`config.mk`:
```
export PLATFORM = ihp-sg13g2
export DESIGN_NAME = tomasulo_exe_pipe
export DESIGN_NICKNAME = d
export VERILOG_FILES = /design/src/rtl/tomasulo_exe_pipe.sv
export SDC_FILE = /design/constraint.sdc
export NUM_CORES = 1
export LEC_CHECK = 0
export ABC_AREA = 1
export BUFFER_PORTS_ARGS = -buffer_cell sg13g2_buf_2
export CAP_MARGIN = 20
export CORE_MARGIN = 17
export CORE_UTILIZATION = 50
export DETAILED_ROUTE_END_ITERATION = 10
export PLACE_DENSITY = 0.75
export SLEW_MARGIN = 10
export SYNTH_ARGS = -nofsm -noshare
export SYNTH_HDL_FRONTEND = slang
export SYNTH_SLANG_ARGS = --single-unit
export TNS_END_PERCENT = 10
```
`constraint.sdc`:
```
create_clock -name clk -period 1.61 [get_ports clk]
set_input_delay 0.2415 -clock clk [delete_from_list [all_inputs] [get_ports clk]]
set_output_delay 0.2415 -clock clk [all_outputs]
set_load 0.02 [all_outputs]
```
`src/rtl/tomasulo_exe_pipe.sv`:
```
// Pipelined logic/move execution unit for the Tomasulo core. Results pass through
// LATENCY_N registered stages, the last being an in-order CDB output queue.
package tomasulo_pkg;
   typedef enum logic [2:0] {
      OP_AND  = 3'd0,
      OP_NOT  = 3'd1,
      OP_OR   = 3'd2,
      OP_XOR  = 3'd3,
      OP_MOV0 = 3'd4,
      OP_MOV1 = 3'd5,
      OP_MOVI = 3'd6
   } opcode_t;
endpackage

module tomasulo_exe_pipe
   import tomasulo_pkg::*;
#(
   parameter int W         = 32,
   parameter int IMM_W     = 16,
   parameter int TAG_W     = 4,
   parameter int ROBID_W   = 5,
   parameter int WA_W      = 5,
   parameter int LATENCY_N = 1,
   parameter int Q_N       = 4
) (
   input  logic                      clk,
   input  logic                      rst,
   input  logic                      flush,
   input  logic                      iss_vld,
   output logic                      iss_rdy,
   input  opcode_t                   iss_op,
   input  logic [W-1:0]              iss_rdata0,
   input  logic [W-1:0]              iss_rdata1,
   input  logic [IMM_W-1:0]          iss_imm,
   input  logic [TAG_W-1:0]          iss_tag,
   input  logic [ROBID_W-1:0]        iss_robid,
   input  logic [WA_W-1:0]           iss_wa,
   output logic                      cdb_vld,
   input  logic                      cdb_gnt,
   output logic [TAG_W-1:0]          cdb_tag,
   output logic [W-1:0]              cdb_wdata,
   output logic [ROBID_W-1:0]        cdb_robid,
   output logic [WA_W-1:0]           cdb_wa,
   output logic [$clog2(Q_N+1)-1:0]  occ
);
   localparam int OCC_W = $clog2(Q_N+1);
   localparam int PTR_W = $clog2(Q_N);

   typedef struct packed {
      logic [TAG_W-1:0]   tag;
      logic [ROBID_W-1:0] robid;
      logic [WA_W-1:0]    wa;
      logic [W-1:0]       data;
   } res_t;

   logic             w_accept;
   logic             w_pop;
   logic             w_wr;
   logic             w_exit_vld;
   logic [W-1:0]     w_result;
   res_t             w_s0;
   res_t             w_exit;
   res_t             w_head;
   logic [OCC_W-1:0] r_occ;
   logic [OCC_W-1:0] r_cnt;
   logic [PTR_W-1:0] r_wptr;
   logic [PTR_W-1:0] r_rptr;
   res_t             r_q [Q_N];

   // Credits cover in-flight plus queued results, so a pipe exit always finds room.
   assign iss_rdy  = ~flush & (r_occ < OCC_W'(Q_N));
   assign w_accept = iss_vld & iss_rdy;
   assign cdb_vld  = ~flush & (r_cnt != '0);
   assign w_pop    = cdb_vld & cdb_gnt;

   always_comb begin
      w_result = iss_rdata0;
      case (iss_op)
         OP_AND:  w_result = iss_rdata0 & iss_rdata1;
         OP_NOT:  w_result = ~iss_rdata0;
         OP_OR:   w_result = iss_rdata0 | iss_rdata1;
         OP_XOR:  w_result = iss_rdata0 ^ iss_rdata1;
         OP_MOV0: w_result = iss_rdata0;
         OP_MOV1: w_result = iss_rdata1;
         OP_MOVI: w_result = W'(iss_imm);
         default: w_result = iss_rdata0;
      endcase
   end

   assign w_s0 = '{tag: iss_tag, robid: iss_robid, wa: iss_wa, data: w_result};

   generate
      if (LATENCY_N == 1) begin : g_nopipe
         assign w_exit_vld = w_accept;
         assign w_exit     = w_s0;
      end else begin : g_pipe
         logic [LATENCY_N-2:0] r_vld;
         res_t                 r_stage [LATENCY_N-1];

         always_ff @(posedge clk or negedge rst) begin
            if (!rst) begin
               r_vld <= '0;
            end else if (flush) begin
               r_vld <= '0;
            end else begin
               r_vld[0] <= w_accept;
               for (int i = 1; i < LATENCY_N-1; i++) r_vld[i] <= r_vld[i-1];
            end
         end

         always_ff @(posedge clk) begin
            r_stage[0] <= w_s0;
            for (int i = 1; i < LATENCY_N-1; i++) r_stage[i] <= r_stage[i-1];
         end

         assign w_exit_vld = r_vld[LATENCY_N-2];
         assign w_exit     = r_stage[LATENCY_N-2];
      end
   endgenerate

   assign w_wr = w_exit_vld & ~flush;

   always_ff @(posedge clk) begin
      if (w_wr) r_q[r_wptr] <= w_exit;
   end

   assign w_head    = r_q[r_rptr];
   assign cdb_tag   = cdb_vld ? w_head.tag   : '0;
   assign cdb_wdata = cdb_vld ? w_head.data  : '0;
   assign cdb_robid = cdb_vld ? w_head.robid : '0;
   assign cdb_wa    = cdb_vld ? w_head.wa    : '0;
   assign occ       = r_occ;

   always_ff @(posedge clk or negedge rst) begin
      if (!rst) begin
         r_wptr <= '0;
         r_rptr <= '0;
         r_cnt  <= '0;
         r_occ  <= '0;
      end else if (flush) begin
         r_wptr <= '0;
         r_rptr <= '0;
         r_cnt  <= '0;
         r_occ  <= '0;
      end else begin
         if (w_wr)  r_wptr <= (r_wptr == PTR_W'(Q_N-1)) ? '0 : r_wptr + 1'b1;
         if (w_pop) r_rptr <= (r_rptr == PTR_W'(Q_N-1)) ? '0 : r_rptr + 1'b1;
         r_cnt <= r_cnt + OCC_W'(w_wr) - OCC_W'(w_pop);
         r_occ <= r_occ + OCC_W'(w_accept) - OCC_W'(w_pop);
      end
   end

   a_occ_bound: assert property (@(posedge clk) disable iff (!rst) r_occ <= OCC_W'(Q_N));
   a_pop_nonempty: assert property (@(posedge clk) disable iff (!rst) w_pop |-> (r_cnt != '0));
   a_no_overflow: assert property (@(posedge clk) disable iff (!rst)
      (w_wr && !w_pop) |-> (r_cnt < OCC_W'(Q_N)));
   a_cdb_stable: assert property (@(posedge clk) disable iff (!rst)
      (cdb_vld && !cdb_gnt) |=> (flush || $stable({cdb_tag, cdb_wdata, cdb_robid, cdb_wa})));
endmodule
```
==> results of run 1 <==
area by class of cell:
cell class | instances | area (um2) | share of cell area
repair buffers | 308 | 3160 | 0.130
clock buffers | 49 | 1500 | 0.0617
tie cells | 184 | 1340 | 0.0547
inverters | 135 | 771 | 0.0316
flip-flops and latches | 194 | 9510 | 0.390
multi-input cells | 848 | 8100 | 0.332
clock inverters | 2 | 10.9 | 0.000446
placed cells by master, fill, tap and decap left out, drive strengths merged, types with 26 or more instances in the layout:
cell,instances
nor2,72
o21ai,210
a21oi,193
a22oi,26
mux2,58
nand2,146
tiehi,184
nand3,59
buf,357
dfrbpq,194
nand2b,43
inv,137
metal layers:
layer / wire length, um / vias to the layer above / global-route usage / share of wire
Metal5: 93 / - / 0.000448 / 0.0023
Metal4: 1510 / 5 / 0.00195 / 0.037
Metal3: 17200 / 273 / 0.155 / 0.42
Metal2: 22500 / 4460 / 0.262 / 0.54
Metal1: - / 5160 / - / -
sequential cells by signal, summed over array words and instances (netlist names):
register  count
r_rptr        2
r_wptr        2
occ           3
r_cnt         3
r_q         184
Yosys cell counts, drive strengths merged:
| library cell | instances | area share |
|---|---|---|
| a22oi | 26 | 0.015 |
| nand3 | 59 | 0.028 |
| inv | 135 | 0.039 |
| a221oi | 14 | 0.010 |
| nand2 | 146 | 0.055 |
| tiehi | 1 | 0.00037 |
| a21o | 1 | 0.00065 |
| mux2 | 58 | 0.054 |
| nor3 | 11 | 0.0066 |
| and3 | 2 | 0.0013 |
| buf | 92 | 0.057 |
| dfrbpq | 194 | 0.49 |
| nor2 | 72 | 0.028 |
| nand2b | 43 | 0.020 |
| a21oi | 193 | 0.090 |
| nand3b | 1 | 0.00065 |
| xnor2 | 2 | 0.0015 |
| xor2 | 1 | 0.00075 |
| nor2b | 9 | 0.0042 |
| o21ai | 210 | 0.098 |
worst register-to-register path, delay by kind of cell, from the launching register on:
| family | cells | stage delay, ns |
|---|---|---|
| buffers and inverters | 3 | 0.36 |
| AO/OA/AOI/OAI | 1 | 0.06 |
| AND/OR/NAND/NOR | 5 | 0.55 |
| flip-flops | 1 | 0.20 |
worst min-delay path by stage:
stage,start,endpoint
3_5_place_dp,r_q[0][39],r_q[0][39]
3_3_place_gp,r_q[0][36],r_q[0][36]
5_1_grt,rst,occ[2]
2_1_floorplan,r_q[0][15],r_q[0][15]
6_report,iss_tag[1],r_q[2][43]
4_1_cts,iss_wa[4],r_q[2][36]
logic make-up (layout without fill, tap and decap cells):
group                  count (synthesis)  in the layout  synth area share
AO/OA/AOI/OAI                        444            444             0.214
XOR/XNOR                               3              3           0.00224
buffers and inverters                227            494            0.0962
flip-flops                           194            194             0.489
multiplexers                          58             58            0.0541
other                                  1            184          0.000373
AND/OR/NAND/NOR                      343            343             0.144
per-stage QoR:
step	instance area [um2]	std cells	hold WS (ns)	power, W
global placement	22400	1661	0.288	0.0135
CTS	24100	1715	0.0198	0.0182
floorplan	20800	1453	0.278	0.0123
detailed placement	22400	1661	0.291	0.0137
global route	24400	1720	0.0193	0.0192
finish	24400	1720	0.0395	0.0184
where the power goes:
group | switching [W] | internal (W)
Clock | 0.00148 | 0.00295
Combinational | 0.00234 | 0.00188
Sequential | 0.000508 | 0.00919
Total | 0.00433 | 0.0140
timing repair:
action                     4_1_cts  5_1_grt
resized for setup               32       52
setup buffers                    3        5
setup endpoints to repair       44       44
hold buffers                     0        0
pin swaps                        0        7
==> results.toml, run 1 <==
[outcome]
status = "complete, but fails checks"
violations = "fanout limit"

[floorplanning]
dieWidth_um = 231
rows = 51
start_util = 0.512
ioPinCount = 153
die_area_um2 = 53400
die_y_um = 231
nWellTaps = 0
core_area_um2 = 37900

[setup_path]
crit_arrival_ns = 1.33
cp-endpoint = "cdb_wdata[3]"
rr_worst_depth = 9
path_cells = "inv_4, buf_8, buf_8, buf_4, a21oi_1, o21ai_1, a21oi_1, buf_2"
worstPathRequired_ns = 1.37
crit-reg2reg-launch = "occ[2]"
cp_max_fo = 8
crit_start = "r_rptr[0]"
cp-start-kind = "register"
crit_type = "reg -> out"
cp.buffers_inverters = 5
r2r_end = "r_q[2][0]"
path_delay_family = "buffers and inverters"
critPathMaxStageDelay_ns = 0.25
ff2ff_setup_slack_ns = 0.31
crit_cells = 8
critPathSlowestCell = "dfrbpq_2"
end_kind = "primary output"

[drt]
firstDrtPassIters = 4
detail_route.wl_per_cell_um = 24.0
drtIter0Drc = 621
vias_per_cell = 5.75
routed_wl_mm = 41.2
vias = 9898
drc = 0
ant_nets = 0

[global_route]
grt_pass1_vias = 10050
grt_max_degree = 17
overflow = 0
antenna_found_initial = 0
grt_first_pass_wirelength_mm = 65.8
grtUsageTotal = 0.102

[clock_network]
cts.sinks = 194
numCtsBuffers = 49
h-tree-depth = 5
clk_path_buf_depth = 3
root_buffer = "buf_8"
clk_pin_slew_ns = 0.03
clk_latency_ns = 0.37
tritoncts = "done"

[timing]
slew_headroom = 0.893
fin_crit_ns = 1.57
finClkSkew_ns = 0.00551
timing_worst_slew_pin_value_ns = 0.269
fin_ws_ns = 0.0351
grt_setup_unrepaired = "true"
timing.fmax_mhz = 635
finalHoldViolations = 0
timing.final.crit_share = 0.978
final_max_slew_viol_count = 0
drv_fanout = 1
setup_violations = 0
setup_tns_ns = 0

[power_and_ir_drop]
vdd.ir_drop.worst_v = 0.0260
cellLeakagePower_nw = 1010
cellPowerDensity_nw_per_um2 = 752

[run]
drv_cap = 0

[worst_hold_path]
hp-class = "in -> reg"
hold_path_depth = 3

[finish]
fillers = 1913
nNetsFinal = 1822
fin_util = 0.643
layout-drive-gt1-share = 0.185
diodes = 0
area_growth_pct = 25.5

[place]
routabilityCongestion = 0.511
place_hpwl_mm = 31.8
portBuffers = 152
dpl_worst_slack_ns = 0.0867

[yosys]
yosysUniqueCellTypes = 30
syn_area_per_cell_um2 = 15.3
synthCells = 1270
synth_area_um2 = 19400
ys_ff_latch = 194
yosysSeqAreaShare = 0.489
synth_warnings = 1
(Power assumes the default switching activity.)
==> inputs of run 2 (changes only) <==
==> constraint.sdc (replaced) <==
create_clock -name clk -period 1.61 [get_ports clk]
set_input_delay 0.0805 -clock clk [delete_from_list [all_inputs] [get_ports clk]]
set_output_delay 0.0805 -clock clk [all_outputs]
set_load 0.02 [all_outputs]
==> run 2 against run 1 <==
  * Clock skew down 0.0015 ns
  * Die area did not move
  * Total power down 1.8%
  * The run still ends with fanout limit unresolved
  * Non-clock buffer count rose by 7
  * Via count down 0.97%
  * Critical path depth down 1
  * Hold slack lost 0.0090 ns
  * Wire length decreased by 2.1%
  * Critical path type unchanged
==> results.toml, run 2 (same netlist as run 1, synthesis figures left out) <==
[outcome]
status = "complete, but fails checks"
violations = "fanout limit"

[power_and_ir_drop]
vdd.ir_drop.worst_v = 0.0267
cellLeakagePower_nw = 1010
cellPowerDensity_nw_per_um2 = 750
p_total_w = 0.0180

[place]
place_hpwl_mm = 31.6
portBuffers = 152
routabilityCongestion = 0.505

[timing]
timing.fmax_mhz = 668
finClkSkew_ns = 0.00405
setup_violations = 0
finalHoldViolations = 0
timing.final.crit_share = 0.929
fin_crit_ns = 1.50
drv_fanout = 1
grt_setup_unrepaired = "true"
setup_tns_ns = 0
timing_worst_slew_pin_value_ns = 0.333
final_max_slew_viol_count = 0
slew_headroom = 0.867

[setup_path]
crit-reg2reg-launch = "occ[2]"
cp-start-kind = "register"
crit_arrival_ns = 1.42
path_cells = "buf_1, buf_2, buf_2, nand2b_1, nand3_1, a21oi_1, buf_2"
crit_start = "r_rptr[0]"
critPathMaxStageDelay_ns = 0.22
end_kind = "primary output"
cp_max_fo = 8
ff2ff_setup_slack_ns = 0.20
critPathSlowestCell = "dfrbpq_2"
crit_type = "reg -> out"
crit_top_cell = "buf_2"
worstPathRequired_ns = 1.53

[clock_network]
tritoncts = "done"
root_buffer = "buf_8"
post-cts-setup-buffer-count = 0
clk_pin_slew_ns = 0.03
numCtsBuffers = 49
cts.sinks = 194
clk_path_buf_depth = 3
h-tree-depth = 5
clk_latency_ns = 0.37

[drt]
ant_nets = 0
routed_wl_mm = 40.3
firstDrtPassIters = 4
vias_per_cell = 5.68
drc = 0
detail_route.wl_per_cell_um = 23.4
vias = 9802
drtIter0Drc = 553

[floorplanning]
die_y_um = 231
rows = 51
dieWidth_um = 231
die_area_um2 = 53400
core_area_um2 = 37900
start_util = 0.512
nWellTaps = 0
ioPinCount = 153

[global_route]
grt_max_degree = 17
grtUsageTotal = 0.0992
overflow = 0
grt_pass1_vias = 9819
grt_first_pass_wirelength_mm = 63.8
antenna_found_initial = 0

[finish]
top_register = "r_q"
area_growth_pct = 23.6
layout-drive-gt1-share = 0.158
final_common_cell = "o21ai_1"
diodes = 0
nNetsFinal = 1829
most-common-layout-cells = "o21ai_1, a21oi_1, dfrbpq_1"
largest_register_ffs = 184

[worst_hold_path]
hold_start = "cdb_gnt"
hp-class = "in -> reg"

[run]
drv_cap = 0
==> run 2: routing by layer <==
layer / up-vias / global-route usage / wire length, um
Metal4: 2 / 0.00228 / 1560
Metal5: - / 0 / 9
Metal2: 4372 / 0.256 / 21900
Metal3: 256 / 0.150 / 16800
Metal1: 5172 / - / -
==> run 2: worst paths after layout <==
kind | to | cells past startpoint
worst max-delay path | cdb_tag[0] | 7
worst min-delay path | r_cnt[0] | 4
worst max register to register | r_q[0][40] | 9
worst min register to register | r_q[3][9] | 2
max in group asynchronous | r_wptr[1] | 3
min in group asynchronous | occ[2] | 2
==> run 2: layout make-up <==
type / instances / area, um2
Sequential cell: 194 / 9510
Timing Repair Buffer: 315 / 2840
Clock inverter: 2 / 10.9
Inverter: 135 / 769
Tie cell: 184 / 1340
Clock buffer: 49 / 1500
Fill cell: 1979 / 13900
Multi-Input combinational cell: 848 / 8060
==> run 2: power by group <==
group / internal [W] / switching, W
logic: 0.00167 / 0.00225
registers: 0.00919 / 0.000513
clock network: 0.00295 / 0.00146
==> run 2: what timing repair did <==
item                                    4_1_cts  5_1_grt
endpoints found under the hold margin        62        0
gates resized for setup                      14       17
endpoints found under the setup margin       36       38
hold buffers                                 17        0
pin swaps                                     0        0
gates cloned                                  0        0
==> run 2: stage by stage <==
step                      worst slack [ns]  cells  utilization  cell area [um2]  hold WS [ns]
after floorplan                      0.452   1453            -            20800         0.178
after global placement               0.249   1659        0.584            22200         0.251
after detailed placement             0.203   1659        0.584            22200         0.258
after CTS                       -0.0000595   1727        0.632            24000        0.0121
after global routing               -0.0189   1727        0.633            24000        0.0156
final                                0.114   1727        0.633            24000        0.0305
==> run 2: critical path, delay by kind of cell (launching register included) <==
family | cells | cell delay, ns
AOI/OAI and AO/OA | 1 | 0.13
buffers and inverters | 4 | 0.53
DFF | 1 | 0.22
and+or+nand+nor | 2 | 0.17
